This run uses the ASAP7 PDK with modified .lib files. The gates' delay, capacitance and power values were changed, so the results differ from those of the original ASAP7. The other PDK files (.lef, .gds, wire RC) are unchanged.

<file path="config.mk">
export PLATFORM = asap7
export DESIGN_NAME = trap_unit
export DESIGN_NICKNAME = d
export VERILOG_FILES = /design/src/rtl/trap_unit_pkg.sv /design/src/rtl/trap_cond.sv /design/src/rtl/trap_unit.sv
export SDC_FILE = /design/constraint.sdc
export NUM_CORES = 1
export LEC_CHECK = 0
export BC_NLDM_LIB_FILES = /design/modified/asap7sc7p5t_AO_RVT_FF_nldm_211120.lib /design/modified/asap7sc7p5t_INVBUF_RVT_FF_nldm_220122.lib /design/modified/asap7sc7p5t_OA_RVT_FF_nldm_211120.lib /design/modified/asap7sc7p5t_SIMPLE_RVT_FF_nldm_211120.lib /design/modified/asap7sc7p5t_SEQ_RVT_FF_nldm_220123.lib
export BUFFER_PORTS_ARGS = -buffer_cell BUFx3_ASAP7_75t_R
export CAP_MARGIN = 20
export CORE_MARGIN = 1.5
export CORE_UTILIZATION = 58
export CORNER = BC
export DETAILED_ROUTE_END_ITERATION = 7
export PLACE_DENSITY_LB_ADDON = 0.1
export SLEW_MARGIN = 30
export SYNTH_ARGS = -nofsm -noshare
export SYNTH_HDL_FRONTEND = slang
export SYNTH_SLANG_ARGS = --single-unit
</file>
<file path="constraint.sdc">
# times in ps, capacitances in fF
create_clock -name clk -period 470 [get_ports clk]
set_input_delay 47 -clock clk [delete_from_list [all_inputs] [get_ports clk]]
set_output_delay 47 -clock clk [all_outputs]
set_load 1 [all_outputs]
</file>
<file path="src/rtl/trap_unit_pkg.sv">
// Shared types for the trap path: trap-condition field layout, its bit
// indices, and the trap unit state encoding.
package trap_unit_pkg;

    // Bit positions of the five relations inside the TO field
    localparam int TO_LT  = 4;   // a < b, signed
    localparam int TO_GT  = 3;   // a > b, signed
    localparam int TO_EQ  = 2;   // a == b
    localparam int TO_LTU = 1;   // a < b, unsigned
    localparam int TO_GTU = 0;   // a > b, unsigned

    typedef struct packed {
        logic lt;
        logic gt;
        logic eq;
        logic ltu;
        logic gtu;
    } trap_to_t;

    typedef enum logic [1:0] {
        IDLE = 2'd0,
        EVAL = 2'd1,
        REQ  = 2'd2
    } trap_state_t;

endpackage

</file>
<file path="src/rtl/trap_cond.sv">
// Combinational trap-condition evaluator: hit is the OR of every relation
// selected in TO, evaluated on operands a and b.
module trap_cond
    import trap_unit_pkg::*;
#(
    parameter int WORD_W = 32
) (
    input  logic [4:0]        to,
    input  logic [WORD_W-1:0] a,
    input  logic [WORD_W-1:0] b,
    output logic              hit
);

    logic signed [WORD_W-1:0] a_s;
    logic signed [WORD_W-1:0] b_s;

    assign a_s = a;
    assign b_s = b;

    // Each selected relation contributes independently; TO=0 can never hit
    always_comb begin
        hit = (to[TO_LT]  & (a_s < b_s)) |
              (to[TO_GT]  & (a_s > b_s)) |
              (to[TO_EQ]  & (a == b))    |
              (to[TO_LTU] & (a < b))     |
              (to[TO_GTU] & (a > b));
    end

endmodule

</file>
<file path="src/rtl/trap_unit.sv">
// Trap unit: accepts a tw/twi-class instruction from decode, evaluates its
// condition one cycle later, and either pulses done or holds a trap request
// to the exception controller until it is acknowledged or flushed.
// Optional feature: define TRAP_UNIT_COUNTER_EN to add a saturating count of
// acknowledged traps (trap_count) with a synchronous clear (trap_count_clr).
module trap_unit
    import trap_unit_pkg::*;
#(
    parameter int WORD_W = 32
) (
    input  logic              clk,
    input  logic              reset,
    input  logic              valid_in,
    output logic              ready_out,
    input  logic [4:0]        to,
    input  logic [WORD_W-1:0] a,
    input  logic [WORD_W-1:0] b,
    input  logic [WORD_W-1:0] pc,
    input  logic              flush,
    output logic              done,
    output logic              trap_req,
    output logic [WORD_W-1:0] trap_pc,
    input  logic              trap_ack
`ifdef TRAP_UNIT_COUNTER_EN
    ,
    output logic [31:0]       trap_count,
    input  logic              trap_count_clr
`endif
);

    trap_state_t       state_q, state_d;
    trap_to_t          to_q, to_d;
    logic [WORD_W-1:0] a_q, a_d;
    logic [WORD_W-1:0] b_q, b_d;
    logic [WORD_W-1:0] pc_q, pc_d;
    logic [WORD_W-1:0] trap_pc_q, trap_pc_d;
    logic              hit;
    logic              ack_exit;

    trap_cond #(.WORD_W(WORD_W)) u_cond (
        .to  (to_q),
        .a   (a_q),
        .b   (b_q),
        .hit (hit)
    );

    // Next-state, operand capture and handshake outputs; flush overrides
    // both the hit decision and trap_ack
    always_comb begin
        state_d   = state_q;
        to_d      = to_q;
        a_d       = a_q;
        b_d       = b_q;
        pc_d      = pc_q;
        trap_pc_d = trap_pc_q;
        ready_out = 1'b0;
        done      = 1'b0;
        trap_req  = 1'b0;
        ack_exit  = 1'b0;
        case (state_q)
            IDLE: begin
                ready_out = 1'b1;
                if (valid_in && !flush) begin
                    to_d    = trap_to_t'(to);
                    a_d     = a;
                    b_d     = b;
                    pc_d    = pc;
                    state_d = EVAL;
                end
            end
            EVAL: begin
                if (flush) begin
                    state_d = IDLE;
                end else if (hit) begin
                    trap_pc_d = pc_q;
                    state_d   = REQ;
                end else begin
                    done    = 1'b1;
                    state_d = IDLE;
                end
            end
            REQ: begin
                trap_req = 1'b1;
                if (flush) begin
                    state_d = IDLE;
                end else if (trap_ack) begin
                    ack_exit = 1'b1;
                    state_d  = IDLE;
                end
            end
            default: state_d = IDLE;
        endcase
    end

    // State and operand registers, all cleared asynchronously
    always_ff @(posedge clk or negedge reset) begin
        if (!reset) begin
            state_q   <= IDLE;
            to_q      <= '0;
            a_q       <= '0;
            b_q       <= '0;
            pc_q      <= '0;
            trap_pc_q <= '0;
        end else begin
            state_q   <= state_d;
            to_q      <= to_d;
            a_q       <= a_d;
            b_q       <= b_d;
            pc_q      <= pc_d;
            trap_pc_q <= trap_pc_d;
        end
    end

    assign trap_pc = trap_pc_q;

`ifdef TRAP_UNIT_COUNTER_EN
    logic [31:0] trap_count_q, trap_count_d;

    // Saturating count of acknowledged traps; clear beats increment
    always_comb begin
        trap_count_d = trap_count_q;
        if (trap_count_clr) begin
            trap_count_d = '0;
        end else if (ack_exit && (trap_count_q != 32'hFFFF_FFFF)) begin
            trap_count_d = trap_count_q + 32'd1;
        end
    end

    // Counter register
    always_ff @(posedge clk or negedge reset) begin
        if (!reset) begin
            trap_count_q <= '0;
        end else begin
            trap_count_q <= trap_count_d;
        end
    end

    assign trap_count = trap_count_q;
`else
    logic unused_ack_exit;
    assign unused_ack_exit = ack_exit;
`endif

endmodule

</file>
<file path="asap7_excerpts/config.mk">
# Excerpt of asap7/config.mk
# A value set with ?= is a default, which the design's own settings replace.
export DONT_USE_CELLS          = *x1p*_ASAP7* *xp*_ASAP7*
export DONT_USE_CELLS          += SDF* ICG*
export IO_PLACER_H             ?= M4
export IO_PLACER_V             ?= M5
export PLACE_DENSITY ?= 0.60
export MIN_ROUTING_LAYER       ?= M2
export MIN_CLK_ROUTING_LAYER   ?= M4
export MAX_ROUTING_LAYER       ?= M7
</file>
<file path="asap7_excerpts/tech.lef">
# Excerpt of asap7/lef/asap7_tech_1x_201209.lef
LAYER M2
  TYPE ROUTING ;
  DIRECTION HORIZONTAL ;
  WIDTH 0.018 ;
  PITCH 0.045 0.036 ;
END M2
LAYER M3
  TYPE ROUTING ;
  DIRECTION VERTICAL ;
  PITCH 0.036 ;
  WIDTH 0.018 ;
END M3
LAYER M4
  TYPE ROUTING ;
  DIRECTION HORIZONTAL ;
  PITCH 0.048 ;
  WIDTH 0.024 ;
END M4
LAYER M5
  TYPE ROUTING ;
  DIRECTION VERTICAL ;
  PITCH 0.048 ;
  WIDTH 0.024 ;
END M5
LAYER M6
  TYPE ROUTING ;
  DIRECTION HORIZONTAL ;
  PITCH 0.064 ;
  WIDTH 0.032 ;
END M6
LAYER M7
  TYPE ROUTING ;
  DIRECTION VERTICAL ;
  PITCH 0.064 ;
  WIDTH 0.032 ;
  TYPE ROUTING ;
  DIRECTION VERTICAL ;
END M7
# Excerpt of asap7/lef/asap7sc7p5t_28_R_1x_220121a.lef
SITE asap7sc7p5t
  CLASS CORE ;
  SIZE 0.054 BY 0.270 ;
END asap7sc7p5t
</file>
<file path="asap7_excerpts/setRC.tcl">
# Excerpt of asap7/setRC.tcl
# kohm/um and fF/um, for estimates until the routed wires are extracted.
set_layer_rc -layer M2 -resistance 4.62311E-02 -capacitance 1.84542E-01
set_layer_rc -layer M3 -resistance 3.63251E-02 -capacitance 1.53955E-01
set_layer_rc -layer M4 -resistance 2.03083E-02 -capacitance 1.89434E-01
set_layer_rc -layer M5 -resistance 1.93005E-02 -capacitance 1.71593E-01
set_layer_rc -layer M6 -resistance 1.18619E-02 -capacitance 1.76146E-01
set_layer_rc -layer M7 -resistance 1.25311E-02 -capacitance 1.47030E-01
set_wire_rc -signal -resistance 3.23151E-02 -capacitance 1.73323E-01
set_wire_rc -clock -resistance 5.13971E-02 -capacitance 1.44549E-01
</file>
<file path="asap7_excerpts/modified/cells.lib">
/* Modified .lib (not the original ASAP7 values) */
/* An excerpt, not the whole library; the values are the modified ones that the flow read. Cells:
   for some kinds of gate, the type with the most instances after synthesis of run 1. Some cells of
   the worst setup path after synthesis of run 1 are included. Delay tables are given for some arcs
   of that path, cut to the rows and columns near its slews and loads. Where several tables fit an
   arc's edges, the slowest sets its delay; tables that set no delay on this path are left out.
   Further tables are examples, with their first few index points only. All files have the units and
   conditions of the first. Other cells, attributes and tables are omitted. */
/* /design/modified/asap7sc7p5t_AO_RVT_FF_nldm_211120.lib (modified) */
library (asap7sc7p5t_AO_RVT_FF_nldm_211120) {
  delay_model : table_lookup;
  capacitive_load_unit (1,ff);
  leakage_power_unit : "1pW";
  time_unit : "1ps";
  voltage_unit : "1V";
  input_threshold_pct_fall : 50;
  input_threshold_pct_rise : 50;
  nom_voltage : 0.77;
  output_threshold_pct_fall : 50;
  output_threshold_pct_rise : 50;
  slew_lower_threshold_pct_fall : 10;
  slew_lower_threshold_pct_rise : 10;
  slew_upper_threshold_pct_fall : 90;
  slew_upper_threshold_pct_rise : 90;
  lu_table_template (delay_template_7x7_x1) {
    variable_1 : input_net_transition;
    variable_2 : total_output_net_capacitance;
  }
  power_lut_template (power_template_7x7_x1) {
    variable_1 : input_transition_time;
    variable_2 : total_output_net_capacitance;
  }
  cell (AO21x1_ASAP7_75t_R) {
    area : 0.08748;
    leakage_power () {
      value : 36.9068;
    }
    pin (Y) {
      direction : output;
      function : "(A1 * A2) + (B)";
      max_capacitance : 46.08;
      internal_power () {
        related_pin : "B";
        when : "(!A1 * !A2)";
        rise_power (power_template_7x7_x1) {
          index_1 ("5, 10, 20");
          index_2 ("0.72, 1.44, 2.88");
          values ( \
            "0.178125, 0.186505, 0.193772", \
            "0.169572, 0.176468, 0.18399", \
            "0.164564, 0.170815, 0.178759" \
          );
        }
      }
    }
    pin (A1) {
      direction : input;
      capacitance : 0.496006;
      rise_capacitance : 0.496006;
      fall_capacitance : 0.489278;
    }
    pin (A2) {
      direction : input;
      capacitance : 0.507338;
      rise_capacitance : 0.507338;
      fall_capacitance : 0.507201;
    }
    pin (B) {
      direction : input;
      capacitance : 0.50757;
      rise_capacitance : 0.501454;
      fall_capacitance : 0.50757;
    }
  }
  cell (AO32x1_ASAP7_75t_R) {
    area : 0.11664;
    pin (Y) {
      direction : output;
      function : "(A1 * A2 * A3) + (B1 * B2)";
      max_capacitance : 46.08;
      timing () {
        related_pin : "A1";
        timing_sense : positive_unate;
        timing_type : combinational;
        when : "(A2 * A3 * B1 * !B2)";
        cell_fall (delay_template_7x7_x1) {
          index_1 ("5, 10, 20");
          index_2 ("0.72, 1.44");
          values ( \
            "33.5445, 37.7964", \
            "35.4133, 39.6356", \
            "39.2031, 43.4437" \
          );
        }
      }
    }
    pin (A1) {
      direction : input;
      capacitance : 0.444746;
      rise_capacitance : 0.440826;
      fall_capacitance : 0.444746;
    }
    pin (A2) {
      direction : input;
      capacitance : 0.37579;
      rise_capacitance : 0.37579;
      fall_capacitance : 0.37311;
    }
    pin (A3) {
      direction : input;
      capacitance : 0.413958;
      rise_capacitance : 0.413958;
      fall_capacitance : 0.411066;
    }
    pin (B1) {
      direction : input;
      capacitance : 0.388727;
      rise_capacitance : 0.388127;
      fall_capacitance : 0.388727;
    }
    pin (B2) {
      direction : input;
      capacitance : 0.354471;
      rise_capacitance : 0.354471;
      fall_capacitance : 0.350364;
    }
  }
}
/* /design/modified/asap7sc7p5t_INVBUF_RVT_FF_nldm_220122.lib (modified) */
library (asap7sc7p5t_INVBUF_RVT_FF_nldm_211120) {
  lu_table_template (delay_template_7x7_x1) {
    variable_1 : input_net_transition;
    variable_2 : total_output_net_capacitance;
  }
  cell (BUFx2_ASAP7_75t_R) {
    area : 0.0729;
    leakage_power () {
      value : 51.3174;
    }
    pin (Y) {
      direction : output;
      function : "A";
      max_capacitance : 92.16;
    }
    pin (A) {
      direction : input;
      capacitance : 0.444322;
      rise_capacitance : 0.444322;
      fall_capacitance : 0.444064;
    }
  }
  cell (BUFx4f_ASAP7_75t_R) {
    area : 0.11664;
    pin (Y) {
      direction : output;
      function : "A";
      max_capacitance : 184.32;
      timing () {
        related_pin : "A";
        timing_sense : positive_unate;
        timing_type : combinational;
        cell_fall (delay_template_7x7_x1) {
          index_1 ("5, 10, 20, 40");
          index_2 ("5.76, 11.52");
          values ( \
            "25.2104, 31.5517", \
            "28.0523, 34.3819", \
            "33.1202, 39.475", \
            "41.033, 47.5778" \
          );
        }
      }
    }
    pin (A) {
      direction : input;
      capacitance : 0.839261;
      rise_capacitance : 0.839261;
      fall_capacitance : 0.83883;
    }
  }
  cell (INVx1_ASAP7_75t_R) {
    area : 0.04374;
    leakage_power () {
      value : 31.6377;
    }
    pin (Y) {
      direction : output;
      function : "!A";
      max_capacitance : 46.08;
      timing () {
        related_pin : "A";
        timing_sense : negative_unate;
        timing_type : combinational;
        cell_rise (delay_template_7x7_x1) {
          index_1 ("5, 10");
          index_2 ("0.72, 1.44, 2.88");
          values ( \
            "7.20728, 9.94776, 15.314", \
            "9.2583, 12.2814, 17.6235" \
          );
        }
      }
    }
    pin (A) {
      direction : input;
      capacitance : 0.574321;
      rise_capacitance : 0.57429;
      fall_capacitance : 0.574321;
    }
  }
}
/* /design/modified/asap7sc7p5t_OA_RVT_FF_nldm_211120.lib (modified) */
library (asap7sc7p5t_OA_RVT_FF_nldm_211120) {
  lu_table_template (delay_template_7x7_x1) {
    variable_1 : input_net_transition;
    variable_2 : total_output_net_capacitance;
  }
  cell (OA211x2_ASAP7_75t_R) {
    area : 0.11664;
    leakage_power () {
      value : 56.0337;
    }
    pin (Y) {
      direction : output;
      function : "(A1 * B * C) + (A2 * B * C)";
      max_capacitance : 92.16;
    }
    pin (A1) {
      direction : input;
      capacitance : 0.454579;
      rise_capacitance : 0.450777;
      fall_capacitance : 0.454579;
    }
    pin (A2) {
      direction : input;
      capacitance : 0.479152;
      rise_capacitance : 0.478856;
      fall_capacitance : 0.479152;
    }
    pin (B) {
      direction : input;
      capacitance : 0.367094;
      rise_capacitance : 0.367094;
      fall_capacitance : 0.361444;
    }
    pin (C) {
      direction : input;
      capacitance : 0.375699;
      rise_capacitance : 0.375699;
      fall_capacitance : 0.368879;
    }
  }
  cell (OA31x2_ASAP7_75t_R) {
    area : 0.2187;
    pin (Y) {
      direction : output;
      function : "(A1 * B1) + (A2 * B1) + (A3 * B1)";
      max_capacitance : 92.16;
      timing () {
        related_pin : "A1";
        timing_sense : positive_unate;
        timing_type : combinational;
        cell_fall (delay_template_7x7_x1) {
          index_1 ("10, 20, 40");
          index_2 ("1.44, 2.88");
          values ( \
            "23.0767, 26.2801", \
            "25.1233, 28.3375", \
            "28.1245, 31.4392" \
          );
        }
      }
    }
    pin (A1) {
      direction : input;
      capacitance : 0.820562;
      rise_capacitance : 0.805334;
      fall_capacitance : 0.820562;
    }
    pin (A2) {
      direction : input;
      capacitance : 0.824179;
      rise_capacitance : 0.810813;
      fall_capacitance : 0.824179;
    }
    pin (A3) {
      direction : input;
      capacitance : 0.9733;
      rise_capacitance : 0.9733;
      fall_capacitance : 0.971964;
    }
    pin (B1) {
      direction : input;
      capacitance : 0.467178;
      rise_capacitance : 0.467178;
      fall_capacitance : 0.460858;
    }
  }
}
/* /design/modified/asap7sc7p5t_SIMPLE_RVT_FF_nldm_211120.lib (modified) */
library (asap7sc7p5t_SIMPLE_RVT_FF_nldm_250407) {
  lu_table_template (delay_template_7x7) {
    variable_1 : input_net_transition;
    variable_2 : total_output_net_capacitance;
  }
  power_lut_template (power_template_7x7) {
    variable_1 : input_transition_time;
    variable_2 : total_output_net_capacitance;
  }
  cell (AND2x2_ASAP7_75t_R) {
    area : 0.08748;
    pin (Y) {
      direction : output;
      function : "(A * B)";
      max_capacitance : 92.16;
      timing () {
        related_pin : "A";
        timing_sense : positive_unate;
        timing_type : combinational;
        cell_fall (delay_template_7x7) {
          index_1 ("20, 40, 80");
          index_2 ("1.44, 2.88");
          values ( \
            "18.8249, 20.9694", \
            "23.8275, 26.0667", \
            "30.913, 33.339" \
          );
        }
      }
    }
    pin (A) {
      direction : input;
      capacitance : 0.565527;
      rise_capacitance : 0.565527;
      fall_capacitance : 0.554236;
    }
    pin (B) {
      direction : input;
      capacitance : 0.577011;
      rise_capacitance : 0.576139;
      fall_capacitance : 0.577011;
    }
  }
  cell (AND4x1_ASAP7_75t_R) {
    area : 0.10206;
    cell_leakage_power : 46.2452;
    leakage_power () {
      value : 46.2452;
    }
    pin (Y) {
      direction : output;
      function : "(A * B * C * D)";
      max_capacitance : 46.08;
    }
    pin (A) {
      direction : input;
      capacitance : 0.65759;
      rise_capacitance : 0.656388;
      fall_capacitance : 0.65759;
    }
    pin (B) {
      direction : input;
      capacitance : 0.613859;
      rise_capacitance : 0.613859;
      fall_capacitance : 0.603316;
    }
    pin (C) {
      direction : input;
      capacitance : 0.612111;
      rise_capacitance : 0.612111;
      fall_capacitance : 0.600632;
    }
    pin (D) {
      direction : input;
      capacitance : 0.630056;
      rise_capacitance : 0.630056;
      fall_capacitance : 0.617848;
    }
  }
  cell (MAJx2_ASAP7_75t_R) {
    area : 0.13122;
    cell_leakage_power : 103.259;
    leakage_power () {
      value : 103.259;
    }
    pin (Y) {
      direction : output;
      function : "(A * B) + (A * C) + (B * C)";
      max_capacitance : 92.16;
      timing () {
        related_pin : "A";
        timing_sense : positive_unate;
        timing_type : combinational;
        cell_rise (delay_template_7x7) {
          index_1 ("5, 10, 20");
          index_2 ("1.44, 2.88, 5.76");
          values ( \
            "28.8028, 33.259, 40.8822", \
            "31.3061, 35.7554, 43.36", \
            "36.2579, 40.694, 48.2809" \
          );
        }
      }
    }
    pin (A) {
      direction : input;
      capacitance : 0.633685;
      rise_capacitance : 0.633685;
      fall_capacitance : 0.633392;
    }
    pin (B) {
      direction : input;
      capacitance : 1.20067;
      rise_capacitance : 1.19006;
      fall_capacitance : 1.20067;
    }
    pin (C) {
      direction : input;
      capacitance : 1.03398;
      rise_capacitance : 1.03153;
      fall_capacitance : 1.03398;
    }
  }
  cell (NAND2x1_ASAP7_75t_R) {
    area : 0.08748;
    cell_leakage_power : 38.7021;
    leakage_power () {
      value : 38.7021;
    }
    pin (Y) {
      direction : output;
      function : "(!A) + (!B)";
      max_capacitance : 46.08;
      timing () {
        related_pin : "A";
        timing_sense : negative_unate;
        timing_type : combinational;
        cell_rise (delay_template_7x7) {
          index_1 ("5, 10, 20");
          index_2 ("0.72, 1.44, 2.88");
          values ( \
            "9.07328, 11.4159, 15.9697", \
            "10.991, 13.3476, 17.9324", \
            "14.3843, 17.1884, 21.9539" \
          );
        }
      }
    }
    pin (A) {
      direction : input;
      capacitance : 0.917133;
      rise_capacitance : 0.917133;
      fall_capacitance : 0.888513;
    }
    pin (B) {
      direction : input;
      capacitance : 0.918467;
      rise_capacitance : 0.917099;
      fall_capacitance : 0.918467;
    }
  }
  cell (NOR2x1_ASAP7_75t_R) {
    area : 0.08748;
    cell_leakage_power : 24.3126;
    leakage_power () {
      value : 24.3126;
    }
    pin (Y) {
      direction : output;
      function : "(!A * !B)";
      max_capacitance : 46.08;
      timing () {
        related_pin : "A";
        timing_sense : negative_unate;
        timing_type : combinational;
        cell_rise (delay_template_7x7) {
          index_1 ("5, 10");
          index_2 ("0.72, 1.44, 2.88");
          values ( \
            "7.2763, 9.30214, 13.2644", \
            "8.58328, 10.6738, 14.6559" \
          );
        }
      }
      internal_power () {
        related_pin : "B";
        rise_power (power_template_7x7) {
          index_1 ("5, 10");
          index_2 ("0.72, 1.44");
          values ( \
            "0.81006, 0.828781", \
            "0.789246, 0.804771" \
          );
        }
      }
    }
    pin (A) {
      direction : input;
      capacitance : 0.827974;
      rise_capacitance : 0.80009;
      fall_capacitance : 0.827974;
    }
    pin (B) {
      direction : input;
      capacitance : 0.839184;
      rise_capacitance : 0.839184;
      fall_capacitance : 0.837695;
    }
  }
  cell (OR3x1_ASAP7_75t_R) {
    area : 0.08748;
    cell_leakage_power : 47.3244;
    leakage_power () {
      value : 47.3244;
    }
    pin (Y) {
      direction : output;
      function : "(A) + (B) + (C)";
      max_capacitance : 46.08;
      timing () {
        related_pin : "A";
        timing_sense : positive_unate;
        timing_type : combinational;
        cell_fall (delay_template_7x7) {
          index_1 ("5, 10, 20, 40");
          index_2 ("1.44, 2.88");
          values ( \
            "26.7326, 32.2616", \
            "28.321, 33.8585", \
            "32.0212, 37.559", \
            "37.9243, 43.6046" \
          );
        }
      }
    }
    pin (A) {
      direction : input;
      capacitance : 0.542567;
      rise_capacitance : 0.542567;
      fall_capacitance : 0.541548;
    }
    pin (B) {
      direction : input;
      capacitance : 0.508945;
      rise_capacitance : 0.499212;
      fall_capacitance : 0.508945;
    }
    pin (C) {
      direction : input;
      capacitance : 0.536402;
      rise_capacitance : 0.525525;
      fall_capacitance : 0.536402;
    }
  }
  cell (TIEHIx1_ASAP7_75t_R) {
    area : 0.04374;
    cell_leakage_power : 0.631338;
    leakage_power () {
      value : 0.631338;
    }
    pin (H) {
      direction : output;
      function : "1";
    }
  }
  cell (XNOR2x1_ASAP7_75t_R) {
    area : 0.17496;
    pin (Y) {
      direction : output;
      function : "(A * B) + (!A * !B)";
      max_capacitance : 46.08;
      timing () {
        related_pin : "B";
        timing_sense : positive_unate;
        timing_type : combinational;
        when : "A";
        cell_fall (delay_template_7x7) {
          index_1 ("20, 40");
          index_2 ("0.72, 1.44");
          values ( \
            "30.3524, 33.3683", \
            "37.7552, 40.8644" \
          );
        }
      }
    }
    pin (A) {
      direction : input;
      capacitance : 1.5131;
      rise_capacitance : 1.47292;
      fall_capacitance : 1.5131;
    }
    pin (B) {
      direction : input;
      capacitance : 1.52932;
      rise_capacitance : 1.51645;
      fall_capacitance : 1.52932;
    }
  }
  cell (XNOR2x2_ASAP7_75t_R) {
    area : 0.16038;
    cell_leakage_power : 72.5516;
    leakage_power () {
      value : 72.5516;
    }
    pin (Y) {
      direction : output;
      function : "(A * B) + (!A * !B)";
      max_capacitance : 92.16;
    }
    pin (A) {
      direction : input;
      capacitance : 0.974016;
      rise_capacitance : 0.968247;
      fall_capacitance : 0.974016;
    }
    pin (B) {
      direction : input;
      capacitance : 0.912906;
      rise_capacitance : 0.912906;
      fall_capacitance : 0.826395;
    }
  }
}
/* /design/modified/asap7sc7p5t_SEQ_RVT_FF_nldm_220123.lib (modified) */
library (asap7sc7p5t_SEQ_RVT_FF_nldm_220123) {
  lu_table_template (delay_template_7x7) {
    variable_1 : input_net_transition;
    variable_2 : total_output_net_capacitance;
  }
  power_lut_template (passive_power_template_7x1) {
    variable_1 : input_transition_time;
  }
  cell (DFFASRHQNx1_ASAP7_75t_R) {
    area : 0.37908;
    leakage_power () {
      value : 125.843;
    }
    pin (QN) {
      direction : output;
      function : "IQN";
      max_capacitance : 46.08;
      timing () {
        related_pin : "CLK";
        timing_sense : non_unate;
        timing_type : rising_edge;
        cell_fall (delay_template_7x7) {
          index_1 ("5, 10");
          index_2 ("1.44, 2.88, 5.76");
          values ( \
            "46.9112, 54.2377, 65.4123", \
            "48.6944, 56.0216, 67.1929" \
          );
        }
      }
    }
    pin (CLK) {
      direction : input;
      capacitance : 0.477994;
      rise_capacitance : 0.477994;
      fall_capacitance : 0.47781;
      internal_power () {
        when : "(!D * !RESETN * !SETN * !QN)";
        rise_power (passive_power_template_7x1) {
          index_1 ("5, 10");
          values ( \
            "0.317775, 0.313177" \
          );
        }
      }
    }
    pin (D) {
      direction : input;
      capacitance : 0.592258;
      rise_capacitance : 0.592258;
      fall_capacitance : 0.589485;
    }
    pin (RESETN) {
      direction : input;
      capacitance : 0.762764;
      rise_capacitance : 0.762764;
      fall_capacitance : 0.760288;
    }
    pin (SETN) {
      direction : input;
      capacitance : 1.10624;
      rise_capacitance : 1.104;
      fall_capacitance : 1.10624;
    }
    ff (IQN,IQNN) {
      clear : "!SETN";
      clocked_on : "CLK";
      next_state : "!D";
      preset : "!RESETN";
    }
  }
}
</file>
(results with the modified .lib)
-- The excerpt's cells in the synthesized netlist of run 1
- instances and area (cell type ; count ; total area (µm²)):
    DFFASRHQNx1 ; 135 ; 51.176
    AO21x1 ; 105 ; 9.185
    NOR2x1 ; 103 ; 9.010
    INVx1 ; 70 ; 3.062
    NAND2x1 ; 67 ; 5.861
    BUFx2 ; 62 ; 4.520
    OA211x2 ; 41 ; 4.782
    OR3x1 ; 33 ; 2.887
    XNOR2x2 ; 23 ; 3.689
    XNOR2x1 ; 7 ; 1.225
    AND4x1 ; 7 ; 0.714
    AND2x2 ; 7 ; 0.612
    OA31x2 ; 3 ; 0.656
    MAJx2 ; 2 ; 0.262
    AO32x1 ; 2 ; 0.233
    BUFx4f ; 1 ; 0.117
    TIEHIx1 ; 1 ; 0.044
    other types (16) ; 88 ; 11.839
    all cells ; 757 ; 109.875

-- Cell delays on the worst setup path before layout of run 1
OpenSTA, ideal clock, no wires.
- kind: flip-flop to output port
- launch clock arrival: 0.0 ps
- arcs (cell type ; timing arc ; transitions ; slew at the input (ps) ; load (fF) ; cell delay (ps) ; arrival at the output (ps)):
    DFFASRHQNx1 ; CLK -> QN ; rise -> fall ; 0.0 ; 4.20 ; 57.6 ; 57.6
    XNOR2x1 ; B -> Y ; fall -> fall ; 38.4 ; 1.21 ; 39.3 ; 96.9
    AND2x2 ; A -> Y ; fall -> fall ; 25.8 ; 0.44 ; 18.8 ; 115.7
    AO32x1 ; A1 -> Y ; fall -> fall ; 5.1 ; 0.82 ; 34.2 ; 149.9
    OA31x2 ; A1 -> Y ; fall -> fall ; 16.3 ; 1.05 ; 23.5 ; 173.3
    OR3x1 ; A -> Y ; fall -> fall ; 11.0 ; 2.53 ; 32.9 ; 206.2
    OR4x1 ; D -> Y ; fall -> fall ; 22.4 ; 0.36 ; 34.6 ; 240.8
    OA211x2 ; B -> Y ; fall -> fall ; 10.5 ; 1.91 ; 35.9 ; 276.7
    BUFx6f ; A -> Y ; fall -> fall ; 15.8 ; 5.77 ; 28.2 ; 304.9
    BUFx4f ; A -> Y ; fall -> fall ; 14.3 ; 8.63 ; 33.4 ; 338.3
    OA211x2 ; B -> Y ; fall -> fall ; 23.7 ; 0.44 ; 37.6 ; 375.9
    BUFx2 ; A -> Y ; fall -> fall ; 11.2 ; 1.00 ; 24.8 ; 400.7
- arrival: 400.7 ps
- required time: 423.0 ps
- path slack: 22.3 ps

(results with the modified .lib)
==> impl_metrics.py, run 1 <==
metrics = {
    "outcome": {
        "outcome": "finished with violations",
        "violations": "negative setup slack",
    },
    "clock_tree": {
        "cts_resized": 0,
        "cts.path.max_buffers": 2,
        "htree_levels": 4,
        "numCtsBuffers": 17,
        "clock_latency_ps": 101,
        "cts_root_buf": "BUFx4",
        "cts.clk_slew.worst_paths_ps": 22,
        "cts_tree": "built",
        "cts_sinks": 135,
    },
    "floorplan": {
        "die_w_um": 16.8,
        "fp.coreArea_um2": 185,
        "die_h_um": 16.8,
        "dieArea_um2": 281,
        "rows": 50,
        "initial_utilization_pct": 59.3,
        "ioPinCount": 141,
    },
    "synthesis": {
        "syn_avg_cell_area_um2": 0.145,
        "yosysWarningCount": 1,
        "synth-xor-area-share_pct": 4.47,
        "synth_area_leaders": "DFFASRHQNx1, AO21x1, NOR2x1",
        "synth_compound_area_share_pct": 21.2,
        "yosysSeqAreaShare_pct": 46.6,
        "syn_inst": 757,
        "yosysUniqueCellTypes": 33,
        "synth_top_area_cell": "DFFASRHQNx1",
        "synthAdderAreaFrac_pct": 0.239,
        "synthSimpleGateAreaFrac_pct": 18.4,
        "synth_comb_area_leader": "compound AO/OA/AOI/OAI gates",
        "synth-seq-cells": 135,
        "netlist.area_leader.share_pct": 46.6,
        "synth_area_um2": 110,
    },
    "power": {
        "p_leak_nw": 44.7,
        "ir_drop_v": 0.00407,
        "p_per_area_nw_per_um2": 12000,
    },
    "final_layout": {
        "fill_cells": 822,
        "diodes": 0,
        "fin_cells": 1330,
        "final_cell_area_um2": 149,
        "layout.nets": 1323,
        "final_layout_size_suffix_gt1_share_pct": 44.2,
        "syn_to_final_growth_pct": 35.4,
    },
    "sta": {
        "slew-limit-headroom_pct": 54.9,
        "finalHoldViolCount": 0,
        "tightest_slew_ps": 144,
        "max_freq_ghz": 2.02,
        "finClkSkew_ps": 7.00,
        "period_needed_ps": 495,
        "setup_ws_ps": -25.0,
        "finalCritPeriodShare_pct": 105,
        "setup_viol": 1,
        "holdWs_ps": 6.37,
        "finalMaxSlewViolations": 0,
        "tns_ps": -25.0,
        "rsz0062_at_grt": "true",
    },
    "global_routing": {
        "grt_max_degree": 69,
        "grt.total_usage_pct": 10.5,
        "grt_pass1_vias": 8317,
        "overflow": 0,
        "grt_pass1_wl_um": 3970,
    },
    "setup_path": {
        "cpMostUsedCell": "OA211x2",
        "critPathMaxStageDelay_ps": 55,
        "cp.required_ps": 423,
        "cp_num_buf_inv": 1,
        "arrival_ps": 448,
        "crit_fanout": 3,
        "crit_type": "flop to primary output",
        "crit_path_top_delay_cell": "DFFASRHQNx1",
        "crit_path_start_kind": "flop",
        "end_kind": "primary output",
        "crit_chain": "XNOR2x2 -> OA211x2 -> AND3x1 -> OA31x2 -> OR3x1 -> OR4x1 -> OA211x2 -> OA211x2 -> BUFx3",
        "cp_top_family": "compound AO/OA/AOI/OAI gates",
    },
    "place": {
        "gp_congestion": 0.570,
        "port_buffers": 140,
        "place_area_um2": 126,
        "placed_cells": 1063,
        "hpwl_um": 1590,
    },
    "detailed_routing": {
        "route.detailed.drc": 0,
        "drt_iter0_drc": 250,
        "first_pass_iters": 4,
        "wire_per_inst_um": 1.86,
        "ant_nets": 0,
        "num_vias": 8697,
        "vias_per_cell": 6.54,
        "routed_wl_um": 2480,
    },
    "flow_run": {
        "drv_cap": 0,
    },
    "min_path": {
        "hold_path_class": "primary input to flop",
    },
}
==> cell usage in the layout (no fill, tap or decap), types with 3 or more instances in the layout <==
cell / Yosys / routed
AND2x2: 7 / 7
AND3x1: 4 / 3
AND4x1: 7 / 7
AO21x1: 105 / 105
AO22x1: 8 / 8
BUFx10: 0 / 16
BUFx16f: 0 / 3
BUFx2: 62 / 207
BUFx3: 6 / 172
BUFx4: 0 / 3
BUFx6f: 12 / 10
DFFASRHQNx1: 135 / 135
INVx1: 70 / 70
INVx4: 0 / 4
NAND2x1: 67 / 67
NOR2x1: 103 / 103
OA211x2: 41 / 41
OA21x2: 6 / 7
OA22x2: 36 / 36
OA31x2: 3 / 3
OR3x1: 33 / 33
TIEHIx1: 1 / 135
XNOR2x1: 7 / 7
XNOR2x2: 23 / 23
==> metrics by stage <==
step | utilization (%) | worst slack, ps | power (mW)
finish | 80.4 | -25.0 | 1.79
CTS | 79.6 | -29.5 | 1.77
global placement | 67.9 | 30.0 | 1.28
floorplan | - | 22.3 | 1.23
detailed placement | 67.9 | 20.8 | 1.30
global route | 80.4 | -38.2 | 1.84
==> worst register-to-register path: stages (launching register included) <==
cell and delay, ps:
DFFASRHQNx1 55, XNOR2x2 48, OA211x2 35, AND3x1 14, OA31x2 22, OR3x1 33, OR4x1 37, OA211x2 39
BUFx3 45, BUFx6f 55, OA22x2 39, OA211x2 34
==> cell type report <==
type	instances	area [um2]	area share, %
Multi-Input combinational cell	471	48.9	32.9
Tap cell	100	2.92	1.96
Timing Repair Buffer	387	31.3	21.0
Clock buffer	24	4.87	3.27
Tie cell	135	5.90	3.97
Inverter	70	3.06	2.06
Sequential cell	135	51.2	34.4
Clock inverter	8	0.700	0.470
==> path summary, 6_finish.rpt <==
path | to | startpoint | depth (start not counted) | slack, ps
min in group asynchronous | trap_pc[14] | reset | 3 | 17
worst min-delay path | state_q[1] | trap_ack | 4 | 6
worst min register to register | trap_pc[26] | trap_pc[26] | 2 | 69
max in group asynchronous | b_q[4] | reset | 4 | 331
worst max-delay path | done | b_q[18] | 9 | -25
worst max register to register | trap_pc[29] | b_q[18] | 11 | 5
==> state kept, by name (all words and copies together) (netlist names) <==
signal / count
state_q: 2
to_q: 5
pc_q: 32
a_q: 32
trap_pc: 32
b_q: 32
==> layer usage <==
layer  vias to the layer above  wire [um]  GRT usage, %  share of wire (%)
M7                           -          0             0                  0
M6                           0          0             0                  0
M5                           0         98          3.21                4.0
M4                          98        236          2.91                9.5
M3                         567       1320          23.0                 53
M2                        4753        819          22.2                 33
M1                        3279          -             -                  -
==> where the power goes <==
| part | total, mW | switching [mW] | internal (mW) |
|---|---|---|---|
| clock | 0.424 | 0.171 | 0.254 |
| combinational | 0.795 | 0.307 | 0.488 |
| sequential | 0.567 | 0.0916 | 0.475 |
==> cells in the mapped netlist <==
cell	count
OA22x2	36
AND5x1	1
AO211x2	1
AND2x2	7
BUFx4f	1
BUFx3	6
NOR2x1	103
AND3x1	4
AO22x1	8
OA211x2	41
NAND2x1	67
OR2x2	2
BUFx2	62
OA31x2	3
OAI22x1	2
AOI21x1	1
AND4x1	7
XNOR2x1	7
AO32x1	2
NOR3x1	2
OR4x1	2
XNOR2x2	23
DFFASRHQNx1	135
OR3x1	33
MAJx2	2
AO221x1	1
TIEHIx1	1
AO21x1	105
OA21x2	6
OA221x2	2
OAI21x1	2
INVx1	70
BUFx6f	12
==> cells by family after synthesis <==
logic type / after synthesis
simple gates: 228
compound gates: 210
buf+inv: 151
flops: 135
xor+xnor: 30
fa+ha+maj: 2
other cells: 1
==> repair_timing <==
action,in CTS,in global routing
endpoints found under the setup margin,1,7
pin swaps,4,3
gates cloned,1,0
hold endpoints to repair,145,0
setup buffers,12,15
hold buffers,207,0
No activity file was read; power rests on OpenSTA's default activity.
==> run 2, diff against run 1 <==
- CTS_BUF_LIST: not set -> BUFx16f_ASAP7_75t_R
(results with the modified .lib)
==> impl_metrics.py, run 2 (synthesized netlist as in run 1, its figures left out) <==
metrics = {
    "detailed_routing": {
        "drt_iter0_drc": 242,
        "num_vias": 7883,
        "wire_per_inst_um": 1.90,
        "routed_wl_um": 2270,
        "ant_nets": 0,
        "first_pass_iters": 4,
        "route.detailed.drc": 0,
        "vias_per_cell": 6.60,
    },
    "floorplan": {
        "die_h_um": 16.8,
        "die_w_um": 16.8,
        "rows": 50,
        "initial_utilization_pct": 59.3,
        "dieArea_um2": 281,
        "ioPinCount": 141,
        "fp.coreArea_um2": 185,
    },
    "final_layout": {
        "syn_to_final_growth_pct": 27.9,
        "final_layout_size_suffix_gt1_share_pct": 37.3,
        "final_cell_mix": "BUFx3, DFFASRHQNx1, TIEHIx1",
        "diodes": 0,
        "final_common_cell": "BUFx3",
        "layout.nets": 1188,
    },
    "setup_path": {
        "reg2reg_depth": 11,
        "crit_chain": "XNOR2x2 -> OA211x2 -> AND3x1 -> OA31x2 -> OR3x1 -> OR4x1 -> OA211x2 -> OA211x2 -> BUFx3",
        "rr_endpoint": "trap_pc[29]",
        "crit_path_top_delay_cell": "DFFASRHQNx1",
        "crit_path_start_kind": "flop",
        "cpMostUsedCell": "OA211x2",
        "critPathMaxStageDelay_ps": 53,
        "arrival_ps": 422,
        "crit-reg2reg-launch": "b_q[18]",
        "cp.required_ps": 423,
        "crit_fanout": 3,
        "end_kind": "primary output",
        "cp_num_buf_inv": 1,
        "cp_top_family": "compound AO/OA/AOI/OAI gates",
        "r2r_slack_ps": 5,
        "crit_type": "flop to primary output",
    },
    "power": {
        "pwr-share-seq_pct": 30.6,
        "p_int_mw": 1.28,
        "p_switching_mw": 0.579,
        "ir_drop_v": 0.00446,
        "swShare_pct": 31.2,
        "finalPower_mw": 1.86,
        "clock_power_share_pct": 28.6,
        "p_per_area_nw_per_um2": 13200,
        "combPwrFrac_pct": 40.8,
        "p_leak_nw": 42.3,
    },
    "clock_tree": {
        "cts_sinks": 135,
        "htree_levels": 4,
        "cts_root_buf": "BUFx16f",
        "numCtsBuffers": 17,
        "cts.clk_slew.worst_paths_ps": 16,
        "cts_resized": 0,
        "cts_tree": "built",
        "cts.path.max_buffers": 2,
        "clock_latency_ps": 76,
    },
    "global_routing": {
        "grt.total_usage_pct": 9.77,
        "grt_max_degree": 69,
        "grt_pass1_wl_um": 3660,
        "overflow": 0,
        "grt_pass1_vias": 7594,
    },
    "sta": {
        "finClkSkew_ps": 9.03,
        "max_freq_ghz": 2.13,
        "finalCritPeriodShare_pct": 99.8,
        "tns_ps": 0,
        "rsz0062_at_grt": "true",
        "slew-limit-headroom_pct": 49.0,
        "period_needed_ps": 469,
        "setup_viol": 0,
        "finalMaxSlewViolations": 0,
        "finalHoldViolCount": 0,
        "tightest_slew_ps": 163,
    },
    "outcome": {
        "outcome": "complete, no violations",
    },
    "place": {
        "port_buffers": 140,
        "gp_congestion": 0.570,
        "hpwl_um": 1590,
    },
    "min_path": {
        "hold_path_class": "primary input to flop",
        "hold_path_startpoint": "pc[8]",
        "min_path_cells": 2,
        "min_to": "pc_q[8]",
    },
    "flow_run": {
        "drv_cap": 0,
    },
}
-- run 2: cell count changes in the layout (fill, tap and decap cells not counted) --
cell / delta
BUFx2: -122
BUFx3: -13
INVx2: +3
INVx1: +1
BUFx10: -16
BUFx4: -2
BUFx16f: +17
BUFx6f: -3
-- run 2: layer usage --
layer | track usage (%) | share of wire (%) | routed length (um) | up-vias
M7 | 0 | 0 | 0 | -
M4 | 2.96 | 8.7 | 197 | 103
M3 | 20.2 | 52 | 1170 | 462
M2 | 21.4 | 35 | 797 | 4304
M5 | 3.23 | 4.5 | 103 | 2
M1 | - | - | - | 3012
M6 | 0 | 0 | 0 | 0
-- run 2: power by group through the flow --
stage / Combinational [mW] / Clock (mW) / Sequential, mW
2_1_floorplan: 0.659 / 0 / 0.566
3_3_place_gp: 0.704 / 0 / 0.577
3_5_place_dp: 0.716 / 0 / 0.579
4_1_cts: 0.753 / 0.534 / 0.569
5_1_grt: 0.790 / 0.548 / 0.575
6_report: 0.757 / 0.531 / 0.569
-- run 2: per-stage QoR --
stage / std cells / hold slack, ps / setup WS, ps / cell area, um2 / utilization [%]
2_1_floorplan: 891 / 27.4 / 22.3 / 116 / -
3_3_place_gp: 1063 / 67.4 / 30.0 / 126 / 67.9
3_5_place_dp: 1063 / 68.0 / 20.8 / 126 / 67.9
4_1_cts: 1187 / 0.0288 / -1.11 / 140 / 75.6
5_1_grt: 1195 / 0.121 / -6.62 / 141 / 75.9
6_report: 1195 / 0.121 / 1.08 / 141 / 75.9
-- run 2: area by class of cell --
cell class / count / area (um2)
clock inverters: 12 / 0.919
fillers: 903 / 44.6
clock buffers: 20 / 6.42
well taps: 100 / 2.92
flip-flops and latches: 135 / 51.2
tie cells: 135 / 5.90
repair buffers: 252 / 21.2
multi-input cells: 471 / 48.9
inverters: 70 / 3.06
-- run 2: worst max-delay path by stage --
stage	start	slack, ps	depth (start not counted)	endpoint
after floorplan	a_q[23]	22	11	done
after global placement	a_q[23]	30	9	done
after detailed placement	a_q[23]	21	9	done
after CTS	b_q[23]	-1	9	done
after global routing	b_q[23]	-7	9	done
final	b_q[18]	1	9	done
-- run 2: repair_timing --
action                     CTS  global route
setup endpoints to repair    1             9
hold buffers                78             7
setup buffers               13             1
cloned                       1             0
hold endpoints to repair    78             7
pin swaps                    4             2
==> run 3, diff against run 2 <==
- CAP_MARGIN: 20 -> not set
- CORE_MARGIN: 1.5 -> not set
- CTS_BUF_LIST: BUFx16f_ASAP7_75t_R -> not set
(results with the modified .lib)
==> impl_metrics.py, run 3 (synthesized netlist as in run 1, its figures left out) <==
metrics = {
    "outcome": {
        "outcome": "finished with violations",
        "violations": "negative setup slack",
    },
    "power": {
        "clock_power_share_pct": 24.9,
        "swShare_pct": 31.9,
        "combPwrFrac_pct": 43.2,
        "p_switching_mw": 0.569,
        "p_int_mw": 1.21,
        "pwr-share-seq_pct": 31.9,
        "p_per_area_nw_per_um2": 12100,
        "p_leak_nw": 44.0,
        "ir_drop_v": 0.00447,
    },
    "place": {
        "place_area_um2": 125,
        "gp_congestion": 0.562,
        "placed_cells": 1062,
        "port_buffers": 140,
        "hpwl_um": 1540,
    },
    "sta": {
        "finClkSkew_ps": 7.00,
        "rsz0062_at_grt": "true",
        "slew-limit-headroom_pct": 42.7,
        "max_freq_ghz": 2.02,
        "period_needed_ps": 495,
        "finalMaxSlewViolations": 0,
        "finalCritPeriodShare_pct": 105,
        "holdWs_ps": 7.36,
        "tightest_slew_ps": 183,
        "setup_viol": 1,
        "finalHoldViolCount": 0,
        "setup_ws_ps": -24.7,
    },
    "setup_path": {
        "crit-reg2reg-launch": "b_q[3]",
        "rr_endpoint": "state_q[1]",
        "r2r_slack_ps": 10,
        "crit_path_start_kind": "flop",
        "end_kind": "primary output",
        "crit_type": "flop to primary output",
        "arrival_ps": 448,
        "reg2reg_depth": 12,
        "cp.required_ps": 423,
        "crit_fanout": 4,
    },
    "floorplan": {
        "initial_utilization_pct": 59.3,
        "ioPinCount": 141,
        "die_h_um": 15.8,
        "fp.coreArea_um2": 185,
        "dieArea_um2": 248,
        "die_w_um": 15.8,
        "rows": 50,
    },
    "detailed_routing": {
        "ant_nets": 0,
        "first_pass_iters": 4,
        "drt_iter0_drc": 277,
        "routed_wl_um": 2400,
        "route.detailed.drc": 0,
        "num_vias": 8611,
        "vias_per_cell": 6.58,
        "wire_per_inst_um": 1.84,
    },
    "final_layout": {
        "fin_cells": 1309,
        "layout.nets": 1303,
        "diodes": 0,
        "final_cell_mix": "BUFx2, BUFx3, DFFASRHQNx1, TIEHIx1, AO21x1",
        "final_common_cell": "BUFx2",
        "final_layout_size_suffix_gt1_share_pct": 43.3,
        "fill_cells": 825,
        "syn_to_final_growth_pct": 34.0,
        "final_cell_area_um2": 147,
    },
    "global_routing": {
        "grt_max_degree": 85,
        "grt_pass1_vias": 8315,
        "grt_pass1_wl_um": 3950,
        "grt.total_usage_pct": 12.1,
        "overflow": 0,
    },
    "clock_tree": {
        "cts_sinks": 135,
        "cts_root_buf": "BUFx4",
        "numCtsBuffers": 17,
        "clock_latency_ps": 102,
        "cts.clk_slew.worst_paths_ps": 21,
        "htree_levels": 4,
        "cts.path.max_buffers": 2,
        "cts_tree": "built",
    },
    "flow_run": {
        "drv_cap": 0,
    },
    "min_path": {
        "hold_path_class": "primary input to async pin",
    },
}
==> run 3: changes by cell type in the layout (fill, tap and decap cells not counted) <==
cell | previous run | this run
INVx5 | 2 | 1
BUFx3 | 159 | 156
BUFx10 | 0 | 16
OA21x2 | 7 | 6
INVx2 | 3 | 0
BUFx4 | 1 | 2
INVx3 | 2 | 3
BUFx16f | 20 | 5
BUFx2 | 85 | 205
INVx1 | 71 | 70
==> run 3: layout make-up <==
class	count	area, um2	share of cell area [%]
inverters	70	3.06	2.08
repair buffers	368	29.6	20.1
well taps	100	2.92	1.98
clock buffers	23	5.12	3.48
flip-flops and latches	135	51.2	34.8
multi-input cells	470	48.8	33.1
clock inverters	8	0.671	0.456
tie cells	135	5.90	4.01
==> run 3: per-stage QoR <==
step                TNS (ps)  util [%]  setup WS [ps]  total power, mW
global placement           0      67.8           54.3             1.28
CTS                    -28.0      79.5          -28.0             1.77
detailed placement         0      67.8           46.4             1.29
finish                 -24.7      79.5          -24.7             1.78
global route           -36.5      79.5          -36.5             1.84
floorplan                  0         -           22.3             1.23
==> run 3: how the worst max path moves through the flow <==
stage	from	to	slack [ps]	depth (start not counted)
after floorplan	a_q[23]	done	22	11
after global routing	b_q[22]	done	-36	9
after CTS	b_q[22]	done	-28	9
after global placement	a_q[23]	trap_pc[28]	54	9
final	b_q[3]	done	-25	9
after detailed placement	a_q[23]	trap_pc[0]	46	9
==> run 3: power groups by stage <==
stage	clock network (mW)	registers [mW]	logic, mW
finish	0.444	0.569	0.770
CTS	0.445	0.568	0.760
detailed placement	0	0.579	0.711
floorplan	0	0.566	0.659
global route	0.460	0.575	0.800
global placement	0	0.578	0.699
==> run 3: critical path, cell delays in order (launching register included) <==
cell	delay, ps
DFFASRHQNx1	59
XNOR2x2	51
AND2x2	17
OA211x2	32
OA21x2	24
OA21x2	28
OR4x1	34
OA211x2	37
OA211x2	36
BUFx6f	26
==> run 3: layer usage <==
metal | part of all wire, % | vias to the layer above | global-route usage [%] | wire length (um)
M7 | 0 | - | 0 | 0
M6 | 0 | 0 | 0 | 0
M5 | 3.2 | 0 | 2.84 | 78
M4 | 9.4 | 92 | 3.51 | 225
M3 | 55 | 573 | 27.3 | 1330
M2 | 32 | 4707 | 25.1 | 773
M1 | - | 3239 | - | -
==> run 3: timing repair <==
action                                  4_1_cts  5_1_grt
endpoints found under the hold margin       159        0
endpoints found under the setup margin        1        2
cloned                                        0        0
pin swaps                                     4        2
setup buffers                                10        1
hold buffers                                205        0
gates resized for setup                       2        0
